[src/rtl/alu_pkg.sv]
// alu_pkg: shared definitions for the pipelined ALU.
//   - alu_op_e    : 4-bit opcode encoding (OP_ADD..OP_MUL; 12-15 are illegal)
//   - FLAG_*      : bit positions inside the 5-bit flags word {err, ovf, carry, neg, zero}
//   - alu_state_e : top-level FSM state (idle / iterative multiply)
//   - pack_flags  : assembles the flags word from individual status bits
package alu_pkg;

    typedef enum logic [3:0] {
        OP_ADD  = 4'd0,
        OP_SUB  = 4'd1,
        OP_AND  = 4'd2,
        OP_OR   = 4'd3,
        OP_XOR  = 4'd4,
        OP_SHL  = 4'd5,
        OP_SHR  = 4'd6,
        OP_SRA  = 4'd7,
        OP_EQ   = 4'd8,
        OP_SLTU = 4'd9,
        OP_SLT  = 4'd10,
        OP_MUL  = 4'd11
    } alu_op_e;

    localparam int unsigned FLAG_ZERO  = 0;
    localparam int unsigned FLAG_NEG   = 1;
    localparam int unsigned FLAG_CARRY = 2;
    localparam int unsigned FLAG_OVF   = 3;
    localparam int unsigned FLAG_ERR   = 4;
    localparam int unsigned NUM_FLAGS  = 5;

    typedef enum logic [0:0] {
        StIdle = 1'b0,
        StMul  = 1'b1
    } alu_state_e;

    function automatic logic [NUM_FLAGS-1:0] pack_flags(input logic err, input logic ovf,
                                                        input logic carry, input logic neg,
                                                        input logic zero);
        logic [NUM_FLAGS-1:0] f;
        f             = '0;
        f[FLAG_ERR]   = err;
        f[FLAG_OVF]   = ovf;
        f[FLAG_CARRY] = carry;
        f[FLAG_NEG]   = neg;
        f[FLAG_ZERO]  = zero;
        return f;
    endfunction

endpackage

[src/rtl/alu_mul_seq.sv]
// alu_mul_seq: iterative unsigned shift-add multiplier.
//   clk, rst : clock and synchronous active-high reset (aborts any multiply in flight)
//   start    : load operands a/b; the multiply then runs for exactly WIDTH cycles
//   a, b     : WIDTH-bit unsigned operands, sampled when start is high
//   done     : high in the last of the WIDTH busy cycles
//   product  : full 2*WIDTH-bit product, valid while done is high
//
// One multiplier bit is retired per cycle. The product is exposed as the
// accumulator's next value so the caller can capture it on the same edge
// the last partial product is added, without an extra cycle of latency.
module alu_mul_seq import alu_pkg::*; #(
    parameter int WIDTH = 8
) (
    input  logic               clk,
    input  logic               rst,
    input  logic               start,
    input  logic [WIDTH-1:0]   a,
    input  logic [WIDTH-1:0]   b,
    output logic               done,
    output logic [2*WIDTH-1:0] product
);

    localparam int SHW = $clog2(WIDTH);
    localparam logic [SHW-1:0] LastCnt = SHW'(WIDTH - 1);

    logic               busy_q;
    logic [SHW-1:0]     cnt_q;
    logic [2*WIDTH-1:0] mcand_q;
    logic [WIDTH-1:0]   mplier_q;
    logic [2*WIDTH-1:0] acc_q;
    logic [2*WIDTH-1:0] acc_d;

    assign acc_d   = acc_q + (mplier_q[0] ? mcand_q : '0);
    assign done    = busy_q && (cnt_q == LastCnt);
    assign product = acc_d;

    always_ff @(posedge clk) begin
        if (rst) begin
            busy_q   <= 1'b0;
            cnt_q    <= '0;
            mcand_q  <= '0;
            mplier_q <= '0;
            acc_q    <= '0;
        end else if (start) begin
            busy_q   <= 1'b1;
            cnt_q    <= '0;
            mcand_q  <= {{WIDTH{1'b0}}, a};
            mplier_q <= b;
            acc_q    <= '0;
        end else if (busy_q) begin
            acc_q    <= acc_d;
            mcand_q  <= mcand_q << 1;
            mplier_q <= mplier_q >> 1;
            cnt_q    <= cnt_q + SHW'(1);
            if (done) begin
                busy_q <= 1'b0;
            end
        end
    end

endmodule

[src/rtl/alu_pipe.sv]
// alu_pipe: parametrised ALU with valid/ready handshake on both sides.
//   clk, rst   : clock (rising edge) and synchronous active-high reset
//   in_valid   : operands/opcode valid          in_ready : block can accept this cycle
//   A, B       : operands; B[SHW-1:0] is the shift amount for shift ops
//   ALU_ctrl   : opcode (see alu_pkg::alu_op_e; 12-15 illegal)
//   out_valid  : result/flags valid             out_ready: consumer accepts
//   result     : registered result
//   flags      : registered {err, ovf, carry, neg, zero}
//
// Single-cycle ops are computed combinationally and registered on accept.
// MUL hands off to alu_mul_seq and the FSM sits in StMul until it finishes.
module alu_pipe import alu_pkg::*; #(
    parameter int WIDTH = 8,
    parameter int SHW   = $clog2(WIDTH)
) (
    input  logic             clk,
    input  logic             rst,
    input  logic             in_valid,
    output logic             in_ready,
    input  logic [WIDTH-1:0] A,
    input  logic [WIDTH-1:0] B,
    input  logic [3:0]       ALU_ctrl,
    output logic             out_valid,
    input  logic             out_ready,
    output logic [WIDTH-1:0] result,
    output logic [4:0]       flags
);

    localparam int MSB = WIDTH - 1;

    alu_state_e state;
    logic       accept;
    logic       is_mul;

    logic [SHW-1:0] shamt;

    // One spare bit on each side captures carry/borrow or the last bit shifted out.
    logic [WIDTH:0] add_w;
    logic [WIDTH:0] sub_w;
    logic [WIDTH:0] shl_w;
    logic [WIDTH:0] shr_w;
    logic [WIDTH:0] sra_w;

    logic [WIDTH-1:0] alu_res;
    logic             alu_carry;
    logic             alu_ovf;
    logic             alu_err;
    logic [4:0]       alu_flags;

    logic               mul_done;
    logic [2*WIDTH-1:0] mul_prod;
    logic [4:0]         mul_flags;

    assign in_ready = (state == StIdle) && (!out_valid || out_ready);
    assign accept   = in_valid && in_ready;
    assign is_mul   = (ALU_ctrl == OP_MUL);
    assign shamt    = B[SHW-1:0];

    always_comb begin
        add_w = {1'b0, A} + {1'b0, B};
        sub_w = {1'b0, A} - {1'b0, B};
        shl_w = {1'b0, A} << shamt;
        shr_w = {A, 1'b0} >> shamt;
        sra_w = $signed({A, 1'b0}) >>> shamt;

        alu_res   = '0;
        alu_carry = 1'b0;
        alu_ovf   = 1'b0;
        alu_err   = 1'b0;

        case (ALU_ctrl)
            OP_ADD: begin
                alu_res   = add_w[WIDTH-1:0];
                alu_carry = add_w[WIDTH];
                alu_ovf   = (A[MSB] == B[MSB]) && (add_w[MSB] != A[MSB]);
            end
            OP_SUB: begin
                alu_res   = sub_w[WIDTH-1:0];
                alu_carry = sub_w[WIDTH];
                alu_ovf   = (A[MSB] != B[MSB]) && (sub_w[MSB] != A[MSB]);
            end
            OP_AND:  alu_res = A & B;
            OP_OR:   alu_res = A | B;
            OP_XOR:  alu_res = A ^ B;
            OP_SHL: begin
                alu_res   = shl_w[WIDTH-1:0];
                alu_carry = shl_w[WIDTH];
            end
            OP_SHR: begin
                alu_res   = shr_w[WIDTH:1];
                alu_carry = shr_w[0];
            end
            OP_SRA: begin
                alu_res   = sra_w[WIDTH:1];
                alu_carry = sra_w[0];
            end
            OP_EQ:   alu_res = {{(WIDTH-1){1'b0}}, (A == B)};
            OP_SLTU: alu_res = {{(WIDTH-1){1'b0}}, (A < B)};
            OP_SLT:  alu_res = {{(WIDTH-1){1'b0}}, ($signed(A) < $signed(B))};
            // MUL result comes from the sequential multiplier, not this path.
            OP_MUL:  alu_res = '0;
            default: alu_err = 1'b1;
        endcase

        alu_flags = pack_flags(alu_err, alu_ovf, alu_carry, alu_res[MSB], (alu_res == '0));
        mul_flags = pack_flags(1'b0, 1'b0, (mul_prod[2*WIDTH-1:WIDTH] != '0),
                               mul_prod[MSB], (mul_prod[WIDTH-1:0] == '0));
    end

    alu_mul_seq #(
        .WIDTH (WIDTH)
    ) u_mul (
        .clk     (clk),
        .rst     (rst),
        .start   (accept && is_mul),
        .a       (A),
        .b       (B),
        .done    (mul_done),
        .product (mul_prod)
    );

    always_ff @(posedge clk) begin
        if (rst) begin
            state     <= StIdle;
            out_valid <= 1'b0;
            result    <= '0;
            flags     <= '0;
        end else begin
            // Drain first; a same-cycle accept below overwrites the register.
            if (out_valid && out_ready) begin
                out_valid <= 1'b0;
            end
            case (state)
                StIdle: begin
                    if (accept) begin
                        if (is_mul) begin
                            state <= StMul;
                        end else begin
                            out_valid <= 1'b1;
                            result    <= alu_res;
                            flags     <= alu_flags;
                        end
                    end
                end
                StMul: begin
                    if (mul_done) begin
                        state     <= StIdle;
                        out_valid <= 1'b1;
                        result    <= mul_prod[WIDTH-1:0];
                        flags     <= mul_flags;
                    end
                end
                default: state <= StIdle;
            endcase
        end
    end

endmodule

[config.mk]
export PLATFORM = asap7
export DESIGN_NAME = alu_pipe
export DESIGN_NICKNAME = d
export VERILOG_FILES = /design/src/rtl/alu_pkg.sv /design/src/rtl/alu_mul_seq.sv /design/src/rtl/alu_pipe.sv
export SDC_FILE = /design/constraint.sdc
export NUM_CORES = 1
export LEC_CHECK = 0
export BUFFER_PORTS_ARGS = -buffer_cell BUFx2_ASAP7_75t_R
export CORE_MARGIN = 3
export CORE_UTILIZATION = 32
export CORNER = TC
export DETAILED_ROUTE_END_ITERATION = 10
export PLACE_DENSITY = 0.54
export SYNTH_ARGS = -nofsm -noshare
export SYNTH_HDL_FRONTEND = slang
export SYNTH_HIERARCHICAL = 1
export SYNTH_MINIMUM_KEEP_SIZE = 0
export SYNTH_SLANG_ARGS = --single-unit
[constraint.sdc]
# times in ps, capacitances in fF
create_clock -name clk -period 520 [get_ports clk]
set_clock_uncertainty 20 [all_clocks]
set_input_delay 78 -clock clk [delete_from_list [all_inputs] [get_ports clk]]
set_output_delay 78 -clock clk [all_outputs]
set_load 1 [all_outputs]
==> results.ini, run 1 <==
[run_status]
status=finished, final reports clean

[floorplanning]
num_rows=61
io_pins=39
fp.dieW_um=22.9
die_h_um=22.9
core_sq_um=277
die_area_sq_um=525
start_util_pct=33.0

[route]
totalWireLength_um=2240
wl_m4_um=174
dr_total_vias=6984
wl_per_cell_um=2.44
dr_wl_m3_um=976
drtAntennaViolNets=0
drtPass1Iterations=4
initialDrtViolationCount=111
drc=0
vias_per_cell=7.62
wl_m2_um=1040

[pwr]
power.leakage_uw=0.0887
finalPower_uw=345
internal_power_uw=225
swShare_pct=34.9
p_seq_share_pct=40.9
p_clk_share_pct=28.5
p_sw_uw=120
p_comb_share_pct=30.6
p_per_area_nw_per_um2=3640
vdd_drop_max_mv=0.922

[yosys]
yosysWarnings=33
synth-async-reset-ratio_pct=0
syn_area_sq_um=91.5
yosysSeqAreaShare_pct=18.5
syn-instance-count=791
yosysUniqueCellTypes=52
synth_flop_cell=DFFHQNx1
synth.net_count=818
syn_avg_cell_area_sq_um=0.116
ys_seq_elements=58

[layout]
num-fill-cells=1352
area_growth_pct=3.75
num_antenna_cells=0
drive_gt1_share_pct=40.9
final_nets=817
fin_cells=917

[setup_path]
cp-end-kind=flop
critPathArrivalTime_ps=524
crit_path_start_kind=flop
critPathMaxFanout=38
critPathRequiredTime_ps=560
worst-setup-path-type=flop to flop

[clocking]
clk_transition_reported_paths_ps=23
clk_latency_ps=64
cts_tree=built
h-tree-depth=3
cts_buffer_depth=2
ctsHoldBuffers=0
cts_root_buf=BUFx4
cts_buffers=9
cts_sinks=58
ctsResizeCount=0
postCtsSetupBuffers=0

[sta]
hold_viol=0
worst_slack_ps=36.1
fin_crit_sh_pct=93.1
setup-violations-final=0
slew_violations=0
rsz0062_at_grt=false
final.min_clock_period_ps=484
timing.fmax_ghz=2.07
max_slew_margin_pct=51.1
worst_pin_slew_ps=156

[placed_design]
gp_congestion=0.574
dp_slack_ps=41.6
post-dp-hpwl_um=1670
port_buffers=38
dp.cells=901

[min_path]
hp-class=input pin to flop

[flow_run]
max_cap_violations=0

[global_routing]
grt-ovfl-total=0
grt.total_usage_pct=5.02
grt_first_pass_wirelength_um=3440
grt_pass1_vias=6066
grt_max_degree=47

[state kept, by name, summed over array words and instances (netlist names)]
| name | cells |
|---|---|
| u_mul/busy_q | 1 |
| state | 1 |
| u_mul/cnt_q | 3 |
| result | 7 |
| flags | 5 |
| u_mul/mplier_q | 8 |
| u_mul/mcand_q | 16 |
| u_mul/acc_q | 16 |
| out_valid | 1 |
[layer usage]
metal	vias to the layer above	global-route usage (%)	part of all wire [%]
M1	2751	-	-
M2	3896	13.0	47
M3	313	8.85	44
M4	24	1.42	7.8
M5	0	1.14	2.0
M6	0	0	0
M7	-	0	0
[cells in the final DEF (no fill, tap or decap), types with 13 or more instances in the layout]
cell,n
AND2x2,35
AND3x1,33
AO21x1,54
AOI21x1,26
BUFx2,38
DFFHQNx1,56
INVx1,68
MAJx2,19
NAND2x1,62
NOR2x1,61
OA211x2,55
OA21x2,41
OR2x2,30
OR3x1,31
XNOR2x2,35
XOR2x2,13
[kinds of logic (layout without fill, tap and decap cells)]
family | count (synthesis) | after routing | share of synthesized area [%]
AOI/OAI and AO/OA | 228 | 228 | 29.3
xor gates and xnor gates | 53 | 53 | 9.37
adders and majority gates | 22 | 22 | 3.40
buffers and inverters | 136 | 140 | 10.1
DFF | 58 | 58 | 18.5
and+or+nand+nor | 294 | 294 | 29.3
[final timing paths]
kind / cells past startpoint / to / startpoint / slack, ps
worst min register to register: 2 / u_mul/mplier_q[7] / u_mul/mplier_q[7] / 47
worst max-delay path: 13 / flags[2] / u_mul/mplier_q[0] / 36
worst max register to register: 13 / flags[2] / u_mul/mplier_q[0] / 36
worst min-delay path: 3 / u_mul/mplier_q[0] / B[0] / 26
[cell type report]
cell class	count	area, sq um	share of cell area [%]
Multi-Input combinational cell	597	65.3	68.8
Sequential cell	58	16.9	17.9
Timing Repair Buffer	50	3.94	4.15
Tap cell	122	3.56	3.75
Inverter	74	3.40	3.58
Clock buffer	9	0.919	0.968
Clock inverter	7	0.846	0.891
[cells in the mapped netlist, types with 26 or more instances]
cell	count	area, sq um
INVx1	68	2.97
NAND2x1	62	5.42
NOR2x1	61	5.34
DFFHQNx1	58	16.9
OA211x2	55	6.42
AO21x1	54	4.72
OA21x2	41	4.18
BUFx2	40	2.92
AND2x2	35	3.06
XNOR2x2	35	5.61
AND3x1	33	2.89
OR3x1	31	2.71
OR2x2	30	2.62
AOI21x1	26	3.03
[through the flow]
stage               instance area (sq um)  TNS (ps)  hold WS, ps  util (%)
CTS                                  94.9         0         23.4      34.2
floorplan                            91.6     -1.98         45.6         -
global route                         94.9         0         22.4      34.2
global placement                     93.1         0         47.4      33.6
finish                               94.9         0         26.4      34.2
detailed placement                   93.1         0         47.7      33.6
[power by group through the flow]
stage          clock [uW]  combinational, uW  sequential [uW]
6_report             98.2                106              141
5_1_grt               104                111              141
4_1_cts               100                106              141
3_5_place_dp            0                106              147
3_3_place_gp            0                106              147
2_1_floorplan           0               92.7              145
[critical path, stage by stage (launching register included)]
cell	delay, ps
DFFHQNx2	71
BUFx6f	40
NOR2x1	24
XNOR2x2	42
AO31x2	22
AND2x2	20
AO221x1	36
NAND3x1	24
AND2x2	24
XNOR2x2	34
OR4x1	38
OR4x1	36
AND3x1	18
OA21x2	23
(Power assumes the default switching activity.)
==> run 2: changes to the inputs <==
--- a/config.mk
+++ b/config.mk
@@ -5,7 +5,8 @@
 export SDC_FILE = /design/constraint.sdc
 export NUM_CORES = 1
 export LEC_CHECK = 0
-export BUFFER_PORTS_ARGS = -buffer_cell BUFx2_ASAP7_75t_R
+export ABC_AREA = 1
+export BUFFER_PORTS_ARGS = -buffer_cell BUFx4_ASAP7_75t_R
 export CORE_MARGIN = 3
 export CORE_UTILIZATION = 32
 export CORNER = TC
==> results.ini, run 2 <==
[run_status]
status=finished, final reports clean

[pwr]
power.leakage_uw=0.0916  ; +3.3%
p_comb_share_pct=33.9  ; +3.3 points
p_seq_share_pct=38.7  ; -2.2 points
vdd_drop_max_mv=0.949  ; +2.9%
internal_power_uw=225  ; +0.19%
swShare_pct=38.4  ; +3.5 points
p_per_area_nw_per_um2=3520  ; -3.1%
p_sw_uw=140  ; +17%
p_clk_share_pct=27.4  ; -1.1 points

[yosys]
synth_flop_cell=DFFHQNx1
yosysSeqAreaShare_pct=17.2  ; -1.3 points
synth-async-reset-ratio_pct=0  ; unchanged
ys_seq_elements=58  ; unchanged
yosysWarnings=33  ; unchanged
synthMostInstantiatedCell=INVx1
ys_top_cells_by_count=121 x INVx1, 112 x NAND2x1, 107 x NOR2x1
syn_area_sq_um=98.2  ; +7.4%
synth.net_count=914  ; +12%
syn-instance-count=887  ; +12%
synth_area_leaders=DFFHQNx1 17%, NAND2x1 10%, NOR2x1 9.5%, AOI21x1 9.4%, OAI21x1 6.9%
yosysUniqueCellTypes=42  ; -19%
synth_top_cell_by_area=DFFHQNx1
syn_avg_cell_area_sq_um=0.111  ; -4.2%
yosysTopAreaCellShare_pct=17.2  ; -1.3 points

[route]
wl_per_cell_um=2.27  ; -7.2%
drc=0  ; unchanged
vias_per_cell=6.88  ; -9.6%
drtPass1Iterations=4  ; unchanged
drtAntennaViolNets=0  ; unchanged
totalWireLength_um=2340  ; +4.7%
dr_total_vias=7116  ; +1.9%
initialDrtViolationCount=94  ; -15%

[layout]
final_common_cell=INVx1
num_antenna_cells=0  ; unchanged
area_growth_pct=5.66
reg_top3=u_mul/acc_q: 16 flops, u_mul/mcand_q: 16 flops, u_mul/mplier_q: 8 flops
final_nets=930  ; +14%
layout_common_cells=121 x INVx1, 112 x NAND2x1, 107 x NOR2x1
drive_gt1_share_pct=26.0  ; -15 points

[floorplanning]
die_h_um=23.5  ; +2.7%
die_area_sq_um=553  ; +5.4%
core_sq_um=297  ; +6.9%
start_util_pct=33.1  ; +0.14 points
fp.dieW_um=23.5  ; +2.7%
num_rows=63  ; +3.3%
io_pins=39  ; unchanged

[clocking]
clk_transition_reported_paths_ps=24  ; about the same
cts_buffer_depth=2  ; unchanged
postCtsSetupBuffers=0  ; unchanged
ctsHoldBuffers=0  ; unchanged
cts_sinks=58  ; unchanged
ctsResizeCount=0  ; unchanged
h-tree-depth=3  ; unchanged
cts_root_buf=BUFx4
cts_tree=built
cts_buffers=9  ; unchanged
clk_latency_ps=66  ; +2 ps

[setup_path]
crit_path_end=flags[2]
cp-end-kind=flop
crit_path_max_incr_delay_ps=57  ; -14 ps
crit_path_start_kind=flop
slowest_stage=DFFHQNx1
r2r_slack_ps=81  ; +45 ps
critical_path.startpoint=u_mul/mplier_q[0]
crit_chain=BUFx6f, NOR2x2, NAND2x2, FAx1, NAND3x1, OAI21x1, AOI21x1, OAI21x1, XOR2x2, INVx1, OR4x1, OR3x1, OAI21x1, AOI21x1
critPathRequiredTime_ps=558  ; -3 ps
r2r-end=flags[2]
critPathArrivalTime_ps=477  ; -48 ps
worst-setup-path-type=flop to flop
critPathMaxFanout=18  ; -53%
r2r_cells=14  ; +1
r2r-start=u_mul/mplier_q[0]
critical-path-top-cell-by-count=OAI21x1

[global_routing]
grt_first_pass_wirelength_um=3550  ; +3.1%
grt_pass1_vias=6349  ; +4.7%
grt-ovfl-total=0  ; unchanged
grt_max_degree=34  ; -28%
grt.total_usage_pct=5.04  ; +0.025 points

[sta]
max_slew_margin_pct=62.7  ; +12 points
hold_viol=0  ; unchanged
worst_pin_slew_ps=119  ; -37.1 ps
tns_ps=0  ; unchanged
slew_violations=0  ; unchanged
fin_crit_sh_pct=84.4  ; -8.7 points
timing.fmax_ghz=2.28  ; +10%
worst_slack_ps=81.1  ; +45.0 ps
rsz0062_at_grt=false
final.min_clock_period_ps=439  ; -45.0 ps
setup-violations-final=0  ; unchanged

[flow_run]
max_cap_violations=0  ; unchanged

[min_path]
hold_path_depth=2  ; -1
hp-class=input pin to flop

[placed_design]
dp_slack_ps=71.4  ; +29.8 ps
port_buffers=38  ; unchanged
gp_congestion=0.592  ; +3.0%
post-dp-hpwl_um=1950  ; +17%

==> run 2: how the worst min path moves through the flow <==
stage	startpoint	to	slack, ps
CTS	rst	flags[3]	12
detailed placement	u_mul/mcand_q[9]	u_mul/mcand_q[9]	39
finish	rst	flags[3]	15
global placement	u_mul/mcand_q[9]	u_mul/mcand_q[9]	38
global route	rst	flags[3]	12
floorplan	u_mul/mcand_q[9]	u_mul/mcand_q[9]	34
==> run 2: kinds of logic (layout without fill, tap and decap cells) <==
logic type                 count (synthesis)  after routing  share of synthesized area (%)
and+or+nand+nor                          323            323                           32.2
AOI/OAI and AO/OA                        276            276                           31.2
buffers and inverters                    179            200                           10.8
DFF                                       58             58                           17.2
xor gates and xnor gates                  48             48                           7.91
adders and majority gates                  3              3                          0.624
==> run 2: power groups by stage <==
| stage | logic [uW] | registers (uW) | clock network [uW] |
|---|---|---|---|
| floorplan | 106 | 147 | 0 |
| global placement | 125 | 147 | 0 |
| detailed placement | 125 | 147 | 0 |
| CTS | 125 | 141 | 102 |
| global route | 130 | 142 | 107 |
| finish | 124 | 141 | 100 |
==> run 2: layout make-up <==
type / instances / area (sq um)
Clock inverter: 7 / 0.656
Clock buffer: 9 / 0.919
Timing Repair Buffer: 46 / 4.64
Fill cell: 1493 / 193
Sequential cell: 58 / 16.9
Tap cell: 126 / 3.67
Multi-Input combinational cell: 650 / 70.7
Inverter: 138 / 6.31
==> run 2: routing by layer <==
metal | wire length, um | vias to the layer above | GRT usage, %
M7 | 0 | - | 0
M6 | 0 | 0 | 0
M5 | 54 | 2 | 1.18
M4 | 168 | 31 | 1.36
M3 | 1050 | 246 | 9.16
M2 | 1070 | 3947 | 12.8
M1 | - | 2890 | -
==> run 2: metrics by stage <==
step           instances  utilization (%)  hold WS [ps]  cell area, sq um  power (uW)
3_5_place_dp        1018             34.4          39.0               102         272
4_1_cts             1034             35.0          12.4               104         368
6_report            1034             35.0          14.6               104         366
3_3_place_gp        1018             34.4          37.9               102         272
2_1_floorplan        887                -          33.6              98.2         253
5_1_grt             1034             35.0          12.1               104         379
==> run 2: critical path, delay by kind of cell, from the launching register on <==
| family | cells | cell delay [ps] |
|---|---|---|
| AND/OR/NAND/NOR | 5 | 149 |
| AO/OA/AOI/OAI | 5 | 94 |
| flip-flops | 1 | 57 |
| buffers and inverters | 2 | 42 |
| XOR/XNOR | 1 | 37 |
| adder cells (fa/ha/maj) | 1 | 29 |
==> run 3: changes to the inputs <==
--- a/config.mk
+++ b/config.mk
@@ -11,7 +11,7 @@
 export CORE_UTILIZATION = 32
 export CORNER = TC
 export DETAILED_ROUTE_END_ITERATION = 10
-export PLACE_DENSITY = 0.54
+export PLACE_DENSITY = 0.52
 export SYNTH_ARGS = -nofsm -noshare
 export SYNTH_HDL_FRONTEND = slang
 export SYNTH_HIERARCHICAL = 1
==> constraint.sdc (replaced) <==
# times in ps, capacitances in fF
create_clock -name clk -period 420 [get_ports clk]
set_clock_uncertainty 20 [all_clocks]
set_input_delay 63 -clock clk [delete_from_list [all_inputs] [get_ports clk]]
set_output_delay 63 -clock clk [all_outputs]
set_load 1 [all_outputs]
==> results.ini, run 3 (synthesis results as in run 2) <==
[clocking]
clk_latency_ps=64  ; -2 ps
cts_buffer_depth=2  ; unchanged
clk_transition_reported_paths_ps=23  ; about the same
cts_buffers=9  ; unchanged
cts_tree=built
cts_root_buf=BUFx4
cts_sinks=58  ; unchanged
h-tree-depth=3  ; unchanged

[flow_run]
max_cap_violations=0  ; unchanged

[sta]
tns_ps=0  ; unchanged
fin_crit_sh_pct=97.8  ; +13 points
final.min_clock_period_ps=411  ; -28.2 ps
slew_violations=0  ; unchanged
hold_viol=0  ; unchanged
timing.fmax_ghz=2.44  ; +6.9%
setup-violations-final=0  ; unchanged
worst_pin_slew_ps=113  ; -6.52 ps
max_slew_margin_pct=64.8  ; +2.0 points
rsz0062_at_grt=true

[setup_path]
r2r_slack_ps=9  ; -72 ps
r2r-end=flags[2]
cp.depth=14  ; unchanged
crit_chain=BUFx6f, BUFx3, NOR2x2, XOR2x2, NAND2x1, NOR2x1, NAND2x1, OAI21x1, XOR2x2, INVx1, OR4x1, OR3x1, OAI21x1, AOI21x1
critPathArrivalTime_ps=450  ; -26 ps
slowest_stage=DFFHQNx1
cp.buffers_inverters=3  ; +1
cp-end-kind=flop
worst-setup-path-type=flop to flop
crit_path_start_kind=flop
critPathMaxFanout=8  ; -10
crit_path_max_incr_delay_ps=60  ; +2 ps
critPathTopFamily=simple AND/OR/NAND/NOR gates
r2r_cells=14  ; unchanged
critPathRequiredTime_ps=460  ; -98 ps
r2r-start=u_mul/mplier_q[0]

[layout]
area_growth_pct=8.57
num_antenna_cells=0  ; unchanged
reg_top3=u_mul/acc_q: 16 flops, u_mul/mcand_q: 16 flops, u_mul/mplier_q: 8 flops
final_nets=953  ; +2.5%
drive_gt1_share_pct=27.8  ; +1.8 points
layout_common_cells=121 x INVx1, 112 x NAND2x1, 107 x NOR2x1
final_common_cell=INVx1

[pwr]
vdd_drop_max_mv=1.90  ; +100%
internal_power_uw=337  ; +50%
finalPower_uw=507  ; +39%
p_per_area_nw_per_um2=4760  ; +35%
p_seq_share_pct=34.5  ; -4.2 points
p_comb_share_pct=31.1  ; -2.8 points
swShare_pct=33.6  ; -4.8 points
power.leakage_uw=0.0968  ; +5.7%
p_clk_share_pct=34.4  ; +7.0 points
p_sw_uw=170  ; +21%

[route]
drtAntennaViolNets=0  ; unchanged
drc=0  ; unchanged
initialDrtViolationCount=81  ; -14%
vias_per_cell=6.96  ; +1.1%
wl_per_cell_um=2.28  ; +0.50%
drtPass1Iterations=4  ; unchanged
dr_total_vias=7352  ; +3.3%
totalWireLength_um=2410  ; +2.7%

[min_path]
min_to=out_valid
hold_path_depth=3  ; +1
hp-start=out_ready
hp-class=input pin to flop

[floorplanning]
core_sq_um=297  ; unchanged
io_pins=39  ; unchanged
die_area_sq_um=553  ; unchanged
die_h_um=23.5  ; unchanged
start_util_pct=33.1  ; unchanged
num_rows=63  ; unchanged
fp.dieW_um=23.5  ; unchanged

[global_routing]
grt.total_usage_pct=5.14  ; +0.092 points
grt_max_degree=34  ; unchanged
grt-ovfl-total=0  ; unchanged
grt_pass1_vias=6567  ; +3.4%
grt_first_pass_wirelength_um=3640  ; +2.6%

[placed_design]
port_buffers=38  ; unchanged
post-dp-hpwl_um=1990  ; +2.2%
gp_congestion=0.574  ; -3.0%

[run_status]
status=finished, final reports clean

==> run 3: cell types whose count changed in the layout (fill, tap and decap cells not counted) <==
| cell | previous run | this run |
|---|---|---|
| BUFx24 | 0 | 2 |
| BUFx4f | 0 | 1 |
| BUFx2 | 0 | 1 |
| BUFx6f | 1 | 2 |
| BUFx10 | 0 | 1 |
| INVx5 | 2 | 0 |
| BUFx3 | 7 | 28 |
| INVx3 | 5 | 4 |
| INVx6 | 2 | 1 |
==> run 3: layout make-up <==
| class | instances | area (sq um) |
|---|---|---|
| fillers | 1544 | 190 |
| well taps | 126 | 3.67 |
| repair buffers | 69 | 6.69 |
| clock buffers | 13 | 2.11 |
| clock inverters | 3 | 0.262 |
| multi-input cells | 650 | 70.7 |
| flip-flops and latches | 58 | 16.9 |
| inverters | 138 | 6.31 |
==> run 3: repair_timing <==
item,in CTS,in global routing
gates resized for setup,0,1
setup buffers,0,7
setup endpoints to repair,0,1
endpoints found under the hold margin,1,0
hold buffers,1,0
==> run 3: worst max-delay path by stage <==
stage                     endpoint  slack, ps         startpoint
after floorplan           flags[2]          5  u_mul/mplier_q[0]
after global placement    flags[2]         12  u_mul/mplier_q[0]
after detailed placement  flags[2]         10  u_mul/mplier_q[0]
after CTS                 flags[2]          6  u_mul/mplier_q[0]
after global routing      flags[2]       -0.9  u_mul/mplier_q[0]
final                     flags[2]          9  u_mul/mplier_q[0]
==> run 3: worst min-delay path, stage by stage <==
cell and delay, ps:
BUFx4 19, NOR2x1 10, OA21x2 23
==> run 3: power by group through the flow <==
stage	combinational (uW)	sequential [uW]	clock, uW
2_1_floorplan	132	181	0
3_3_place_gp	158	182	0
3_5_place_dp	158	182	0
4_1_cts	158	175	177
5_1_grt	166	175	181
6_report	158	175	174
==> run 3: metal layers <==
metal	track usage [%]	wire [um]
M5	1.30	70
M6	0	0
M2	12.7	1080
M4	1.44	171
M3	9.48	1080
M7	0	0
==> run 3: stage by stage <==
step / std cells / area, sq um / worst slack, ps / utilization, % / hold WS, ps
floorplan: 887 / 98.2 / 4.82 / - / 33.6
global placement: 1032 / 103 / 11.6 / 34.9 / 39.0
detailed placement: 1032 / 103 / 9.94 / 34.9 / 40.5
CTS: 1049 / 106 / 6.39 / 35.7 / 13.9
global route: 1057 / 107 / -0.868 / 35.9 / 13.5
finish: 1057 / 107 / 9.33 / 35.9 / 16.4
